===== config.mk =====
export PLATFORM = asap7
export DESIGN_NAME = mem_arbiter
export DESIGN_NICKNAME = d
export VERILOG_FILES = /design/src/rtl/mem_arbiter.sv
export SDC_FILE = /design/constraint.sdc
export NUM_CORES = 1
export LEC_CHECK = 0
export BUFFER_PORTS_ARGS = -buffer_cell BUFx2_ASAP7_75t_R
export CORE_ASPECT_RATIO = 1.75
export CORE_MARGIN = 1
export CORE_UTILIZATION = 53
export CORNER = WC
export CTS_BUF_LIST = BUFx8_ASAP7_75t_R
export CTS_CLUSTER_DIAMETER = 40
export DETAILED_ROUTE_END_ITERATION = 16
export PLACE_DENSITY = 0.83
export SYNTH_ARGS = -nofsm -noshare
export SYNTH_HDL_FRONTEND = slang
export SYNTH_SLANG_ARGS = --single-unit

===== constraint.sdc =====
# times in ps, capacitances in fF
create_clock -name clk -period 490 [get_ports clk]
set_input_delay 24.5 -clock clk [delete_from_list [all_inputs] [get_ports clk]]
set_output_delay 24.5 -clock clk [all_outputs]
set_load 10 [all_outputs]

===== src/rtl/mem_arbiter.sv =====
// ============================================================================
// Module      : mem_arbiter
// Description : Two-port (instruction fetch / data load-store) arbiter for a
//               single 64-bit-word memory with fixed read latency MEM_LAT.
//               Serves one access at a time:
//                 IDLE  -> ISSUE : mem_en pulse for one cycle
//                 ISSUE -> WAIT  : MEM_LAT cycles
//                 WAIT  -> RESP  : one-cycle ack
//                 RESP  -> IDLE
//               Optional macro MEM_ARBITER_RR_EN: round-robin on conflict.
//               When it is undefined, data always wins a conflict.
// Revision    : 1.0 - initial release
// ============================================================================
`default_nettype none

module mem_arbiter #(
  parameter int ADDR_BITS = 6,
  parameter int MEM_LAT   = 2
) (
  input  logic                 clk,
  input  logic                 rst_n,
  input  logic                 i_req,
  input  logic [ADDR_BITS:0]   i_addr,
  output logic                 i_ack,
  output logic [31:0]          i_rdata,
  input  logic                 d_re,
  input  logic                 d_we,
  input  logic [ADDR_BITS-1:0] d_addr,
  input  logic [63:0]          d_wdata,
  output logic                 d_ack,
  output logic [63:0]          d_rdata,
  output logic                 mem_en,
  output logic                 mem_we,
  output logic [ADDR_BITS-1:0] mem_addr,
  output logic [63:0]          mem_wdata,
  input  logic [63:0]          mem_rdata
);

  typedef enum logic [1:0] {
    IDLE  = 2'd0,
    ISSUE = 2'd1,
    WAIT  = 2'd2,
    RESP  = 2'd3
  } state_t;

  // Counter value on the cycle in which mem_rdata is valid
  localparam logic [3:0] C_LAST_CNT = 4'(MEM_LAT - 1);

  state_t                 state_q, state_d;
  logic [3:0]             cnt_q, cnt_d;
  logic                   grant_data_q, grant_data_d;
  logic                   write_q, write_d;
  logic                   half_q, half_d;
  logic                   mem_en_q, mem_en_d;
  logic                   mem_we_q, mem_we_d;
  logic [ADDR_BITS-1:0]   mem_addr_q, mem_addr_d;
  logic [63:0]            mem_wdata_q, mem_wdata_d;
  logic                   i_ack_q, i_ack_d;
  logic                   d_ack_q, d_ack_d;
  logic [31:0]            i_rdata_q, i_rdata_d;
  logic [63:0]            d_rdata_q, d_rdata_d;
`ifdef MEM_ARBITER_RR_EN
  logic                   last_data_q, last_data_d;
`endif

  logic w_d_req;
  logic w_pick_data;

  // Grant selection; a simultaneous read+write counts as a data request
  always_comb begin
    w_d_req = d_re | d_we;
`ifdef MEM_ARBITER_RR_EN
    // On conflict, go to whichever side was not granted last
    w_pick_data = w_d_req & (~i_req | ~last_data_q);
`else
    w_pick_data = w_d_req;
`endif
  end

  // Next-state and next-output computation
  always_comb begin
    state_d      = state_q;
    cnt_d        = cnt_q;
    grant_data_d = grant_data_q;
    write_d      = write_q;
    half_d       = half_q;
    mem_en_d     = 1'b0;
    mem_we_d     = 1'b0;
    mem_addr_d   = mem_addr_q;
    mem_wdata_d  = mem_wdata_q;
    i_ack_d      = 1'b0;
    d_ack_d      = 1'b0;
    i_rdata_d    = i_rdata_q;
    d_rdata_d    = d_rdata_q;
`ifdef MEM_ARBITER_RR_EN
    last_data_d  = last_data_q;
`endif
    case (state_q)
      IDLE: begin
        if (i_req || w_d_req) begin
          state_d      = ISSUE;
          grant_data_d = w_pick_data;
          write_d      = w_pick_data & d_we;
          half_d       = i_addr[0];
          mem_en_d     = 1'b1;
          mem_we_d     = w_pick_data & d_we;
          mem_addr_d   = w_pick_data ? d_addr : i_addr[ADDR_BITS:1];
          if (w_pick_data) begin
            mem_wdata_d = d_wdata;
          end
`ifdef MEM_ARBITER_RR_EN
          last_data_d  = w_pick_data;
`endif
        end
      end
      ISSUE: begin
        state_d = WAIT;
        cnt_d   = 4'd0;
      end
      WAIT: begin
        if (cnt_q == C_LAST_CNT) begin
          state_d = RESP;
          if (grant_data_q) begin
            d_ack_d = 1'b1;
            if (!write_q) begin
              d_rdata_d = mem_rdata;
            end
          end else begin
            i_ack_d   = 1'b1;
            i_rdata_d = half_q ? mem_rdata[63:32] : mem_rdata[31:0];
          end
        end else begin
          cnt_d = cnt_q + 4'd1;
        end
      end
      RESP: begin
        // Requests are not looked at here; the ack pulse ends this cycle
        state_d = IDLE;
      end
      default: state_d = IDLE;
    endcase
  end

  // State and registered outputs; reset aborts any in-flight access
  always_ff @(posedge clk or negedge rst_n) begin
    if (!rst_n) begin
      state_q      <= IDLE;
      cnt_q        <= 4'd0;
      grant_data_q <= 1'b0;
      write_q      <= 1'b0;
      half_q       <= 1'b0;
      mem_en_q     <= 1'b0;
      mem_we_q     <= 1'b0;
      mem_addr_q   <= '0;
      mem_wdata_q  <= '0;
      i_ack_q      <= 1'b0;
      d_ack_q      <= 1'b0;
      i_rdata_q    <= '0;
      d_rdata_q    <= '0;
`ifdef MEM_ARBITER_RR_EN
      last_data_q  <= 1'b0;
`endif
    end else begin
      state_q      <= state_d;
      cnt_q        <= cnt_d;
      grant_data_q <= grant_data_d;
      write_q      <= write_d;
      half_q       <= half_d;
      mem_en_q     <= mem_en_d;
      mem_we_q     <= mem_we_d;
      mem_addr_q   <= mem_addr_d;
      mem_wdata_q  <= mem_wdata_d;
      i_ack_q      <= i_ack_d;
      d_ack_q      <= d_ack_d;
      i_rdata_q    <= i_rdata_d;
      d_rdata_q    <= d_rdata_d;
`ifdef MEM_ARBITER_RR_EN
      last_data_q  <= last_data_d;
`endif
    end
  end

  assign i_ack     = i_ack_q;
  assign i_rdata   = i_rdata_q;
  assign d_ack     = d_ack_q;
  assign d_rdata   = d_rdata_q;
  assign mem_en    = mem_en_q;
  assign mem_we    = mem_we_q;
  assign mem_addr  = mem_addr_q;
  assign mem_wdata = mem_wdata_q;

endmodule

`default_nettype wire


===== asap7_excerpts/config.mk =====
# Some lines of asap7/config.mk
# The design's config.mk overrides what is set with ?=.
export DONT_USE_CELLS          = *x1p*_ASAP7* *xp*_ASAP7*
export DONT_USE_CELLS          += SDF* ICG*
export PLACE_DENSITY ?= 0.60
export MIN_ROUTING_LAYER       ?= M2
export MIN_CLK_ROUTING_LAYER   ?= M4
export MAX_ROUTING_LAYER       ?= M7

===== asap7_excerpts/tech.lef =====
# Some lines of asap7/lef/asap7_tech_1x_201209.lef
LAYER M2
  TYPE ROUTING ;
  DIRECTION HORIZONTAL ;
  WIDTH 0.018 ;
  PITCH 0.045 0.036 ;
END M2
LAYER M3
  TYPE ROUTING ;
  DIRECTION VERTICAL ;
  PITCH 0.036 ;
  WIDTH 0.018 ;
END M3
LAYER M4
  TYPE ROUTING ;
  DIRECTION HORIZONTAL ;
  PITCH 0.048 ;
  WIDTH 0.024 ;
END M4
LAYER M5
  TYPE ROUTING ;
  DIRECTION VERTICAL ;
  PITCH 0.048 ;
  WIDTH 0.024 ;
END M5
LAYER M6
  TYPE ROUTING ;
  DIRECTION HORIZONTAL ;
  PITCH 0.064 ;
  WIDTH 0.032 ;
END M6
LAYER M7
  TYPE ROUTING ;
  DIRECTION VERTICAL ;
  PITCH 0.064 ;
  WIDTH 0.032 ;
  TYPE ROUTING ;
  DIRECTION VERTICAL ;
END M7
# Some lines of asap7/lef/asap7sc7p5t_28_R_1x_220121a.lef
SITE asap7sc7p5t
  CLASS CORE ;
  SIZE 0.054 BY 0.270 ;
END asap7sc7p5t

===== asap7_excerpts/setRC.tcl =====
# Some lines of asap7/setRC.tcl
# kohm/um and fF/um, for estimates until the routed wires are extracted.
set_layer_rc -layer M2 -resistance 4.62311E-02 -capacitance 1.84542E-01
set_layer_rc -layer M3 -resistance 3.63251E-02 -capacitance 1.53955E-01
set_layer_rc -layer M4 -resistance 2.03083E-02 -capacitance 1.89434E-01
set_layer_rc -layer M5 -resistance 1.93005E-02 -capacitance 1.71593E-01
set_layer_rc -layer M6 -resistance 1.18619E-02 -capacitance 1.76146E-01
set_layer_rc -layer M7 -resistance 1.25311E-02 -capacitance 1.47030E-01
set_wire_rc -signal -resistance 3.23151E-02 -capacitance 1.73323E-01
set_wire_rc -clock -resistance 5.13971E-02 -capacitance 1.44549E-01

===== asap7_excerpts/cells.lib =====
/* An excerpt, not the whole library; the values are those that the flow read. It holds, for a
   selection of cell families, the type with the most total area after synthesis of run 1. Some
   cells of the worst setup path after layout of run 1 are included. Delay tables are given for some
   arcs of that path, cut to the rows and columns near its slews and loads. Where several tables fit
   an arc's edges, the slowest sets its delay; tables that set no delay on this path are left out.
   Units and nominal conditions, the same in each file, are given once. Other cells, attributes and
   tables are omitted. */
/* asap7/lib/NLDM/asap7sc7p5t_AO_RVT_SS_nldm_211120.lib.gz */
library (asap7sc7p5t_AO_RVT_SS_nldm_211120) {
  delay_model : table_lookup;
  capacitive_load_unit (1,ff);
  leakage_power_unit : "1pW";
  time_unit : "1ps";
  voltage_unit : "1V";
  input_threshold_pct_fall : 50;
  input_threshold_pct_rise : 50;
  nom_temperature : 100;
  nom_voltage : 0.63;
  output_threshold_pct_fall : 50;
  output_threshold_pct_rise : 50;
  slew_lower_threshold_pct_fall : 10;
  slew_lower_threshold_pct_rise : 10;
  slew_upper_threshold_pct_fall : 90;
  slew_upper_threshold_pct_rise : 90;
  operating_conditions (PVT_0P63V_100C) {
    process : 1;
    temperature : 100;
    voltage : 0.63;
  }
  lu_table_template (delay_template_7x7_x1) {
    variable_1 : input_net_transition;
    variable_2 : total_output_net_capacitance;
  }
  cell (AOI21x1_ASAP7_75t_R) {
    area : 0.11664;
    pin (Y) {
      direction : output;
      function : "(!A1 * !B) + (!A2 * !B)";
      timing () {
        related_pin : "B";
        timing_sense : negative_unate;
        timing_type : combinational;
        when : "(A1 * !A2)";
        cell_rise (delay_template_7x7_x1) {
          index_1 ("20, 40, 80");
          index_2 ("0.36, 0.72");
          values ( \
            "17.0664, 19.4792", \
            "21.4104, 24.5949", \
            "26.7855, 31.1011" \
          );
        }
      }
    }
    pin (A1) {
      direction : input;
      capacitance : 1.02945;
    }
    pin (A2) {
      direction : input;
      capacitance : 0.885352;
    }
    pin (B) {
      direction : input;
      capacitance : 1.06635;
    }
  }
}
/* asap7/lib/NLDM/asap7sc7p5t_INVBUF_RVT_SS_nldm_220122.lib.gz */
library (asap7sc7p5t_INVBUF_RVT_SS_nldm_211120) {
  lu_table_template (delay_template_7x7_x1) {
    variable_1 : input_net_transition;
    variable_2 : total_output_net_capacitance;
  }
  cell (INVx1_ASAP7_75t_R) {
    area : 0.04374;
    leakage_power () {
      value : 707.158;
    }
    pin (Y) {
      direction : output;
      function : "!A";
    }
    pin (A) {
      direction : input;
      capacitance : 0.578766;
    }
  }
  cell (INVx2_ASAP7_75t_R) {
    area : 0.05832;
    pin (Y) {
      direction : output;
      function : "!A";
      timing () {
        related_pin : "A";
        timing_sense : negative_unate;
        timing_type : combinational;
        cell_fall (delay_template_7x7_x1) {
          index_1 ("20, 40, 80");
          index_2 ("11.52, 23.04");
          values ( \
            "37.7325, 65.6073", \
            "45.5291, 73.4547", \
            "60.842, 88.9141" \
          );
        }
      }
    }
    pin (A) {
      direction : input;
      capacitance : 1.10936;
    }
  }
}
/* asap7/lib/NLDM/asap7sc7p5t_OA_RVT_SS_nldm_211120.lib.gz */
library (asap7sc7p5t_OA_RVT_SS_nldm_211120) {
  lu_table_template (delay_template_7x7_x1) {
    variable_1 : input_net_transition;
    variable_2 : total_output_net_capacitance;
  }
  cell (OA211x2_ASAP7_75t_R) {
    area : 0.11664;
    pin (Y) {
      direction : output;
      function : "(A1 * B * C) + (A2 * B * C)";
      timing () {
        related_pin : "B";
        timing_sense : positive_unate;
        timing_type : combinational;
        when : "(A1 * A2 * C)";
        cell_fall (delay_template_7x7_x1) {
          index_1 ("40, 80, 160, 320");
          index_2 ("1.44, 2.88");
          values ( \
            "64.5959, 70.8144", \
            "79.7972, 85.8514", \
            "105.545, 112.206", \
            "141.372, 148.87" \
          );
        }
      }
    }
    pin (A1) {
      direction : input;
      capacitance : 0.452518;
    }
    pin (A2) {
      direction : input;
      capacitance : 0.481403;
    }
    pin (B) {
      direction : input;
      capacitance : 0.364942;
    }
    pin (C) {
      direction : input;
      capacitance : 0.375156;
    }
  }
  cell (OA21x2_ASAP7_75t_R) {
    area : 0.10206;
    leakage_power () {
      value : 2495.68;
    }
    pin (Y) {
      direction : output;
      function : "(A1 * B) + (A2 * B)";
    }
    pin (A1) {
      direction : input;
      capacitance : 0.513005;
    }
    pin (A2) {
      direction : input;
      capacitance : 0.542924;
    }
    pin (B) {
      direction : input;
      capacitance : 0.531608;
    }
  }
}
/* asap7/lib/NLDM/asap7sc7p5t_SEQ_RVT_SS_nldm_220123.lib */
library (asap7sc7p5t_SEQ_RVT_SS_nldm_220123) {
  cell (DFFASRHQNx1_ASAP7_75t_R) {
    area : 0.37908;
    leakage_power () {
      value : 4004.39;
    }
    pin (QN) {
      direction : output;
      function : "IQN";
    }
    pin (CLK) {
      direction : input;
      capacitance : 0.433982;
    }
    pin (D) {
      direction : input;
      capacitance : 0.527811;
    }
    pin (RESETN) {
      direction : input;
      capacitance : 0.704025;
    }
    pin (SETN) {
      direction : input;
      capacitance : 1.02641;
    }
    ff (IQN,IQNN) {
      clear : "!SETN";
      clocked_on : "CLK";
      next_state : "!D";
      preset : "!RESETN";
    }
  }
}
/* asap7/lib/NLDM/asap7sc7p5t_SIMPLE_RVT_SS_nldm_211120.lib.gz */
library (asap7sc7p5t_SIMPLE_RVT_SS_nldm_211120) {
  lu_table_template (delay_template_7x7_x1) {
    variable_1 : input_net_transition;
    variable_2 : total_output_net_capacitance;
  }
  cell (AND3x1_ASAP7_75t_R) {
    area : 0.08748;
    pin (Y) {
      direction : output;
      function : "(A * B * C)";
      timing () {
        related_pin : "B";
        timing_sense : positive_unate;
        timing_type : combinational;
        cell_fall (delay_template_7x7_x1) {
          index_1 ("40, 80, 160");
          index_2 ("2.88, 5.76");
          values ( \
            "44.3985, 58.5406", \
            "53.1073, 67.4023", \
            "64.3904, 78.7913" \
          );
        }
      }
    }
    pin (A) {
      direction : input;
      capacitance : 0.548668;
    }
    pin (B) {
      direction : input;
      capacitance : 0.511133;
    }
    pin (C) {
      direction : input;
      capacitance : 0.510343;
    }
  }
  cell (NAND2x1_ASAP7_75t_R) {
    area : 0.08748;
    leakage_power () {
      value : 1019.9;
    }
    pin (Y) {
      direction : output;
      function : "(!A) + (!B)";
    }
    pin (A) {
      direction : input;
      capacitance : 0.924899;
    }
    pin (B) {
      direction : input;
      capacitance : 0.924444;
    }
  }
  cell (NAND2x2_ASAP7_75t_R) {
    area : 0.1458;
    pin (Y) {
      direction : output;
      function : "(!A) + (!B)";
      timing () {
        related_pin : "B";
        timing_sense : negative_unate;
        timing_type : combinational;
        cell_rise (delay_template_7x7_x1) {
          index_1 ("10, 20, 40");
          index_2 ("1.44, 2.88");
          values ( \
            "14.2328, 19.1879", \
            "17.7064, 22.496", \
            "23.2688, 29.5775" \
          );
        }
      }
    }
    pin (A) {
      direction : input;
      capacitance : 1.79122;
    }
    pin (B) {
      direction : input;
      capacitance : 1.91095;
    }
  }
  cell (NOR2x1_ASAP7_75t_R) {
    area : 0.08748;
    pin (Y) {
      direction : output;
      function : "(!A * !B)";
      timing () {
        related_pin : "A";
        timing_sense : negative_unate;
        timing_type : combinational;
        cell_fall (delay_template_7x7_x1) {
          index_1 ("80, 160");
          index_2 ("1.44, 2.88, 5.76");
          values ( \
            "38.8807, 49.1963, 65.5221", \
            "54.0087, 68.5181, 90.6727" \
          );
        }
      }
    }
    pin (A) {
      direction : input;
      capacitance : 0.940205;
    }
    pin (B) {
      direction : input;
      capacitance : 0.955654;
    }
  }
}

# Word-level counts from Yosys, hierarchy flattened
# Cells that the tools add are included.
# totals
regBits	179
latch_bits	0
mem_bits_rw	0
romBits	0
inputBits	146
out_inout_bits	170
word_cells	51
memories	0
# classes
addsub	1
mul	0
div	0
magnitude_cmp	0
n_eq_ne	7
shifts	0
n_mux	17
bitwise_logic	4
reduce_logical	9
# op_table
op	count
32-bit two-way mux	1
1-bit two-way mux	10
2-bit case mux with 4 select lines	1
4-bit case mux with 2 select lines	1
6-bit two-way mux	1
2-bit inequality test, second input constant	3
2-bit AND reduction	3
3-bit AND reduction	2
4-bit by 1-bit adder with 4-bit output, second input constant	1
2-bit == test, second input constant	2
4-bit by 1-bit == test with 1-bit output, second input constant	1
2-bit two-way mux	2
4-bit two-way mux	1
4-bit AND reduction	1
2-bit by 1-bit == test with 1-bit output, second input constant	1
2-bit logical NOT	1
1-bit inverter	2
2-bit nonzero test	1
1-bit AND	1
1-bit logical OR	1
1-bit OR	1

# Depth between registers and ports, before layout
# Gate-level depths: netlist of run 1.
# logic_depth
ltp_word	4
ltp_mapped	8
depth_no_buf	6

# Worst setup path after synthesis of run 1
# OpenSTA, ideal clock, no wires.
# synth_timing
path_kind	register -> register
startpoint	register state_q[1]
endpoint	register d_rdata_q[57] (netlist: d_rdata[57])
setup_time_ps	34.0
arrival_time_ps	370.3
t_required_ps	456.0
slack_ps	85.7
path_stages_with_launch	8
n_path_buf	3
period_less_slack_ps	404.3
cell_sequence	DFFASRHQNx1 BUFx3 OR2x2 OR5x1 BUFx6f BUFx4f NAND2x1 OA21x2
# synth_via
elab_chain_cells	2
# synth_lines
item	line	text
start: declaration	49	state_t state_q, state_d;
start signal: assignment	164	state_q <= state_d;
2-bit == test	98	case (state_q)
4-bit AND reduction (no source line)	-	
end signal: assignment	176	d_rdata_q <= d_rdata_d;
end: declaration	61	logic [63:0] d_rdata_q, d_rdata_d;
# Every way passes these cells.
# A chain may end at the register's enable or synchronous reset.

# Final worst setup path of run 1
# layout_timing
startpoint	register state_q[1]
endpoint	register i_rdata_q[14] (netlist: i_rdata[14])
# layout_via
elab_chain_cells	2
# layout_lines
item	line	text
2-bit == test	98	
3-bit AND reduction (no source line)	-	
end signal: assignment	175	i_rdata_q <= i_rdata_d;
end: declaration	60	logic [31:0] i_rdata_q, i_rdata_d;
# Every way passes these cells.

# Cells and area after synthesis of run 1, for the excerpt's cell types
# synth_cells_by_type
lib_cell	count	area_um2
DFFASRHQNx1	179	67.855
INVx1	210	9.185
NAND2x1	101	8.835
OA21x2	72	7.348
AND3x1	68	5.949
OA211x2	34	3.966
AOI21x1	32	3.732
NOR2x1	3	0.262
NAND2x2	1	0.146
INVx2	2	0.117
other types (13)	160	13.953
all cells	862	121.349

# Cell delays on the worst setup path of the routed design of run 1
# Loads are pin plus wire capacitance. Wire resistance can move a delay away from a plain table lookup.
# layout_path_start
path_kind	register -> register
launch_clock_arrival_ps	94.1
# layout_path_arcs
lib_cell	arc	edge_in_out	input_wire_delay_ps	input_slew_ps	fanout	load_fF	arc_delay_ps
DFFASRHQNx1	CLK to QN	rise to rise	0.0	26.0	6	4.22	114.9
NOR2x1	A to Y	rise to fall	0.3	82.8	3	1.64	40.8
AND3x1	B to Y	fall to fall	0.1	40.0	3	3.03	45.0
NAND2x2	B to Y	fall to rise	0.2	37.4	2	1.78	24.0
INVx2	A to Y	rise to fall	0.1	37.9	33	20.83	64.3
OA211x2	B to Y	fall to fall	6.2	118.5	1	1.22	91.2
AOI21x1	B to Y	fall to rise	0.1	25.3	1	0.71	20.8
# layout_capture
arrival_time_ps	502.2
t_required_ps	545.3
slack_ps	43.1

==> out/metrics.yaml, run 1 <==
outcome: "completed"
multi_input_area_um2: 39.56
place.port_buffers: 315
clock-sinks: 179
diodes: 0
ys_ff_latch: 179
path_cells: "NOR2x1 > AND3x1 > NAND2x2 > INVx2 > OA211x2 > AOI21x1"
worstSetupEndpointType: "flop"
drcViolationCount: 0
finish.utilization_pct: 78.56
first_pass_iters: 4
start_kind: "flop"
syn_area_um2: 121.3
synth-seq-area-share_pct: 55.92
antenna_left: 0
die_h_um: 22.02
layout.cells.most_common: "BUFx2"
synthCells: 862
place.gp.congestion: 0.5670
grt_first_pass_wirelength_um: 5238
cts_setup_buffers: 0
synth_comb_area_leader: "compound AO/OA/AOI/OAI gates"
p_leak_nw: 1647
cp_top_family: "flip-flops"
max_freq_ghz: 2.238
required_ps: 545
yosysUniqueCellTypes: 23
drt_iter0_drc: 189
fp.dieW_um: 13.44
cts_buffers: 17
register_area_um2: 67.86
overflow: 0
grt_usage_pct: 14.00
max_stage_delay_ps: 115
path_class: "flop to flop"
wl_um: 3435
die_area_um2: 295.9
drive_gt1_share_pct: 45.78
syn2layout_area_growth_pct: 45.39
fin_ws_ps: 43.09
core_area_um2: 224.6
synth_compound_area_share_pct: 18.33
cp.arrival_ps: 502
ctsHoldBuffers: 226
maxSlewViolCount: 0
power_density_nw_per_um2: 13100
layout_common_cells: "BUFx2, INVx1, DFFASRHQNx1, TIEHIx1, NAND2x1"
fp-row-count: 73
syn_area_per_cell_um2: 0.1408
finalSetupViolCount: 0
slowest_stage: "DFFASRHQNx1"
skew_ps: 6.637
cts_tree: "built"
tightest_slew_ps: 233.8
synth_xor_area_share_pct: 0.1322
io_pins: 316
yosys_warnings: 1
path_max_fanout: 33
vias: 10870
clk_pin_slew_worst_paths_ps: 26
fin_crit_ps: 446.9
peakVddDrop_mv: 4.225
rsz0062_at_grt: "false"
nets: 1734
hold_class: "primary input to flop"
finalHoldViolCount: 0
fillCellCount: 903
hpwl_um: 2166
synthSimpleGateAreaFrac_pct: 14.13
clockBufferDepth: 2
routedWlPerCell_um: 1.966
hold-worst-slack_ps: 4.956
grt_pass1_vias: 10420
viasPerCell: 6.224
cts-htree-levels: 4
fin_crit_sh_pct: 91.21
cts-root-buf: "BUFx8"
yosys.area_share.adder_pct: 0
relSlewSlack_pct: 26.93
critPathBufInv: 1
initial_utilization_pct: 54.03
grt_max_degree: 81
pre_cts_ws_ps: 49.14
max_cap_violations: 0
clk_latency_ps: 94
fin_setup_tns_ps: 0
## logic make-up (layout without fill, tap and decap cells)
kind of cell / Yosys count / count (layout)
compound gates: 219 / 219
xor+xnor: 1 / 1
flops: 179 / 179
simple gates: 195 / 195
buf+inv: 267 / 828
other cells: 1 / 179
## layout make-up
| class | instances | area share (%) |
|---|---|---|
| inverter | 212 | 5.272 |
| clock inverter | 12 | 0.4545 |
| tie | 179 | 4.438 |
| sequential | 179 | 38.46 |
| multi-input combinational | 415 | 22.42 |
| clock buffer | 20 | 1.983 |
| tap | 146 | 2.413 |
| timing repair buffer | 584 | 24.56 |
## worst paths after layout
check / from / slack [ps] / end / cells past startpoint
max: state_q[1] / 43 / i_rdata[14] / 6
min: d_wdata[26] / 5 / mem_wdata[26] / 4
max reg2reg: state_q[1] / 43 / i_rdata[14] / 6
min reg2reg: i_rdata[19] / 84 / i_rdata[19] / 1
max in group asynchronous: rst_n / 378 / mem_wdata[37] / 4
min in group asynchronous: rst_n / 19 / d_rdata[24] / 4
## sequential cells by signal, indices dropped and copies added (netlist names), 2 cells and up
name and cells:
d_rdata 64, mem_addr 6, mem_wdata 64, i_rdata 32, cnt_q 4, state_q 2
## metrics by stage
stage | total power [mW] | instance area [um2] | cells
3_3_place_gp | 2.026 | 154.0 | 1467
5_1_grt | 2.369 | 176.4 | 1747
6_report | 2.312 | 176.4 | 1747
3_5_place_dp | 2.038 | 154.0 | 1467
2_1_floorplan | 1.784 | 129.1 | 1040
4_1_cts | 2.291 | 174.8 | 1725
## worst min-delay path: cells and delay by family
kind	cells	cell delay (ps)
buffers and inverters	2	49
and+or+nand+nor	1	21
AOI/OAI and AO/OA	1	27
## cell usage after synthesis
cell           n  area (um2)
BUFx6f         6      0.8748
OA21x2        72       7.348
DFFASRHQNx1  179       67.86
AO32x1         2      0.2333
AOI21x1       32       3.732
BUFx3          7      0.6124
BUFx2         41       2.989
NOR2x1         3      0.2624
OA211x2       34       3.966
INVx2          2      0.1166
AND3x1        68       5.949
BUFx4f         1      0.1166
NAND2x2        1      0.1458
NAND2x1      101       8.835
OR2x2          9      0.7873
AND2x2         2      0.1750
OR5x1          1      0.1166
XOR2x2         1      0.1604
OR3x1         10      0.8748
TIEHIx1        1     0.04374
INVx1        210       9.185
OAI21x1        2      0.2333
AO21x1        77       6.736
## report_power, final
part	switching (mW)	leakage (nW)	internal (mW)	total (mW)
combinational	0.962	1120	0.431	1.39
clock	0.117	77.0	0.114	0.231
sequential	0.0967	450	0.589	0.686
total	1.18	1650	1.13	2.31
## metal layers
layer	vias to the layer above	global-route usage, %	wire, um
M1	3940	-	-
M2	5675	26.06	934
M3	1061	31.35	1847
M4	198	5.224	454
M5	0	5.662	199
M6	0	0	0
M7	-	0	0
No activity file was read; power rests on OpenSTA's default activity.
==> run 2, diff against run 1 <==
ABC_AREA = 1   (was not set)
CORE_UTILIZATION = 35   (was 53)
PLACE_DENSITY = 0.59   (was 0.83)
==> run 2 against run 1 <==
Fmax rose by 2.5%; routed wire length rose by 10%; flip-flop and latch count did not move; global-route usage fell by 4.7 points; total power rose by 14%; largest power group unchanged.
==> out/metrics.yaml, run 2 <==
drt_iter0_drc: 168
cts-root-buf: "BUFx8"
overflow: 0
grt_first_pass_wirelength_um: 5886
power_density_nw_per_um2: 13000
relSlewSlack_pct: 24.62
path_max_fanout: 22
die_area_um2: 495.5
clk_latency_ps: 95
finalHoldViolCount: 0
cts_buffers: 17
yosysTopAreaCellShare_pct: 47.57
io_pins: 316
regToRegEndpoint: "i_rdata[5]"
synthCells: 1000
cts_setup_buffers: 0
fin_crit_ps: 435.9
rr_startpoint: "state_q[1]"
wl_um: 3784
r2r_setup_slack_ps: 54
hold_class: "primary input to flop"
clk_pin_slew_worst_paths_ps: 29
final_area_um2: 202.3
worstSetupEndpointType: "flop"
whs_path_depth: 3
skew_ps: 7.526
layout_common_cells: "BUFx2, INVx1, DFFASRHQNx1, TIEHIx1, OAI21x1"
rsz0062_at_grt: "false"
hold_end: "mem_we"
grt_pass1_vias: 10920
nets: 1908
async_reset_ff_share_pct: 100.0
layout.cells.most_common: "BUFx2"
place.port_buffers: 315
ys.flop_type: "DFFASRHQNx1"
cts-htree-levels: 4
ctsHoldBuffers: 280
core_area_um2: 402.9
synth-seq-area-share_pct: 47.57
ys_top_cells_by_count: "INVx1, DFFASRHQNx1, OAI21x1"
yosysUniqueCellTypes: 22
yosys_warnings: 1
stdcell_count: 1970
outcome: "completed"
fp.dieW_um: 17.26
hold-worst-slack_ps: 8.818
max_cap_violations: 0
start_kind: "flop"
synth_most_common_cell: "INVx1"
synth.area.top_cells: "DFFASRHQNx1, OAI21x1, NAND3x1"
viasPerCell: 5.849
fp-row-count: 98
routedWlPerCell_um: 1.921
cp.arrival_ps: 498
fillCellCount: 2083
diodes: 0
grt_usage_pct: 9.320
syn_area_per_cell_um2: 0.1427
syn_area_um2: 142.7
finish.utilization_pct: 50.21
register_area_um2: 67.86
peakVddDrop_mv: 5.068
clock-sinks: 179
min_from: "d_we"
drive_gt1_share_pct: 38.22
first_pass_iters: 4
syn2layout_area_growth_pct: 41.83
tightest_slew_ps: 241.2
fin_ws_ps: 54.07
hpwl_um: 2693
vias: 11520
dpl_cell_area_um2: 177.4
rr_worst_depth: 7
required_ps: 552
finalPower_mw: 2.631
max_freq_ghz: 2.294
maxSlewViolCount: 0
pre_cts_ws_ps: 60.18
grt_max_degree: 55
drcViolationCount: 0
path_class: "flop to flop"
yosysTopAreaCell: "DFFASRHQNx1"
multi_input_area_um2: 60.04
clockBufferDepth: 2
antenna_left: 0
ys_ff_latch: 179
fin_crit_sh_pct: 88.97
cts_tree: "built"
place_inst: 1659
place.gp.congestion: 0.5378
finalSetupViolCount: 0
initial_utilization_pct: 35.40
p_leak_nw: 1737
fin_setup_tns_ps: 0
die_h_um: 28.71
run 2: changes by cell type after synthesis, moves of 9 or more:
cell / delta
AO21x1: -10
AOI21x1: -31
OAI21x1: +141
NAND3x1: +99
NAND2x2: +12
NAND2x1: +35
NOR2x1: +69
AND3x1: -67
BUFx3: +11
OA211x2: -34
OR2x2: -9
OA21x2: -71
run 2: layout make-up:
cell class / instances / area share (%)
clock buffers: 20 / 1.729
inverters: 213 / 4.655
flip-flops and latches: 179 / 33.54
well taps: 196 / 2.825
tie cells: 179 / 3.870
multi-input cells: 544 / 29.67
clock inverters: 11 / 0.4756
repair buffers: 628 / 23.23
run 2: worst max-delay path by stage:
stage | start | endpoint | slack (ps)
6_report | state_q[1] | i_rdata[5] | 54
3_3_place_gp | state_q[1] | i_rdata[5] | 61
2_1_floorplan | state_q[0] | i_rdata[14] | 88
4_1_cts | state_q[1] | i_rdata[6] | 55
3_5_place_dp | state_q[1] | i_rdata[6] | 60
5_1_grt | state_q[1] | i_rdata[6] | 40
run 2: critical path: stages (launching register included):
cell	delay [ps]
DFFASRHQNx1	123
INVx1	40
NAND2x2	32
NOR3x1	31
BUFx6f	50
BUFx6f	65
NAND3x1	26
NAND2x1	22
run 2: where the power goes:
group          switching [mW]  internal (mW)
clock network           0.127          0.117
logic                    1.26          0.452
registers              0.0783          0.592
total                    1.47           1.16
run 2: metal layers:
layer	GRT usage, %	vias up	routed length [um]	part of all wire (%)
M1	-	4399	-	-
M2	20.73	6254	1369	36
M3	18.61	764	1823	48
M4	3.928	105	467	12
M5	2.548	0	125	3.3
M6	0	0	0	0
M7	0	-	0	0
run 2: logic make-up (layout without fill, tap and decap cells):
family          count (synthesis)  in the layout  synth area share [%]
compound gates                213            213                 16.06
xor+xnor                        1              1                0.1124
buf+inv                       276            872                 10.31
flops                         179            179                 47.57
other cells                     1            179               0.03066
simple gates                  330            330                 25.92
==> run 3, diff against run 2 <==
CELL_PAD_IN_SITES_DETAIL_PLACEMENT = 1   (was not set)
CELL_PAD_IN_SITES_GLOBAL_PLACEMENT = 2   (was not set)
PLACE_DENSITY = 0.83   (was 0.59)
==> run 3 against run 2 <==
First-iteration DRC count shrank 35%; die area is the same; design area increased by 0.43%; cell count is 0.20% higher; total power up 1.0%; critical endpoint is now i_rdata[8]; largest cell class unchanged; highest routed layer unchanged.
==> out/metrics.yaml, run 3 (synthesis results as in run 2) <==
required_ps: 551
hpwl_um: 2914
diodes: 0
peakVddDrop_mv: 4.386
initial_utilization_pct: 35.40
grt_max_degree: 76
drcViolationCount: 0
fin_crit_sh_pct: 91.44
layout.cells.most_common: "BUFx2"
r2r_setup_slack_ps: 42
drt_iter0_drc: 110
first_pass_iters: 4
syn2layout_area_growth_pct: 42.45
antenna_left: 0
io_pins: 316
endpoint: "i_rdata[8]"
maxSlewViolCount: 0
cts_buffers: 17
cts_setup_buffers: 0
worstSetupEndpointType: "flop"
rr_startpoint: "state_q[0]"
start_kind: "flop"
die_h_um: 28.71
cts-root-buf: "BUFx8"
vias: 11770
p_leak_nw: 1747
cp.arrival_ps: 509
tightest_slew_ps: 284.3
clk_latency_ps: 95
place.gp.congestion: 0.5488
regToRegEndpoint: "i_rdata[8]"
clk_pin_slew_worst_paths_ps: 30
final_area_um2: 203.2
rr_worst_depth: 6
fin_crit_ps: 448.0
clockBufferDepth: 2
relSlewSlack_pct: 11.17
viasPerCell: 5.961
hold_class: "primary input to flop"
skew_ps: 6.927
ctsHoldBuffers: 280
max_freq_ghz: 2.232
path_class: "flop to flop"
fin_setup_tns_ps: 0
cts_tree: "built"
core_area_um2: 402.9
wl_um: 4288
nets: 1911
die_area_um2: 495.5
max_cap_violations: 0
grt_pass1_vias: 11640
hold-worst-slack_ps: 8.787
fp-row-count: 98
power_density_nw_per_um2: 13080
grt_usage_pct: 10.54
place.port_buffers: 315
outcome: "completed"
finish.utilization_pct: 50.43
drive_gt1_share_pct: 38.30
cp-startpoint: "state_q[0]"
overflow: 0
cts-htree-levels: 4
finalSetupViolCount: 0
clock-sinks: 179
path_max_fanout: 40
fp.dieW_um: 17.26
dpl_cell_area_um2: 177.9
layout_common_cells: "BUFx2, INVx1, DFFASRHQNx1, TIEHIx1, OAI21x1"
routedWlPerCell_um: 2.172
rsz0062_at_grt: "false"
finalHoldViolCount: 0
grt_first_pass_wirelength_um: 6624
-- run 3: critical path: stages (launching register included) --
cell	delay (ps)
DFFASRHQNx1	121
INVx1	40
NOR2x1	46
NAND2x2	47
BUFx6f	63
OAI21x1	34
NAND2x1	30
-- run 3: layout make-up --
type	count	area (um2)
multi-input combinational	544	60.04
clock buffer	17	2.974
tie	179	7.829
sequential	179	67.86
clock inverter	15	1.764
fill	2921	199.7
timing repair buffer	631	47.60
inverter	213	9.419
tap	196	5.715
-- run 3: metrics by stage --
stage | power, mW | instances | setup slack (ps)
2_1_floorplan | 2.072 | 1178 | 87.84
3_3_place_gp | 2.381 | 1662 | 67.49
5_1_grt | 2.747 | 1974 | 25.74
6_report | 2.658 | 1974 | 41.95
4_1_cts | 2.664 | 1974 | 55.36
3_5_place_dp | 2.393 | 1662 | 60.12
-- run 3: metal layers --
metal  vias to the layer above  track usage, %  wire length, um
M7                           -               0                0
M6                           0               0                0
M5                           0           2.061               86
M4                          92           4.383              498
M3                         735           22.19             2143
M2                        6534           22.84             1559
M1                        4406               -                -
-- run 3: worst min-delay path by stage --
stage                           start             to  slack (ps)  cells after the start
after global routing       d_wdata[4]   mem_wdata[4]           3                      4
after floorplan                 rst_n       cnt_q[0]          -4                      0
final                      d_wdata[4]   mem_wdata[4]           9                      4
after detailed placement        rst_n    d_rdata[41]          61                      1
after global placement    d_wdata[50]  mem_wdata[50]          61                      2
after CTS                        d_we         mem_we           4                      3
-- run 3: power breakdown --
part	switching (mW)	internal, mW	total, mW
combinational	1.28	0.459	1.74
clock	0.136	0.105	0.241
sequential	0.0872	0.591	0.679
total	1.50	1.16	2.66
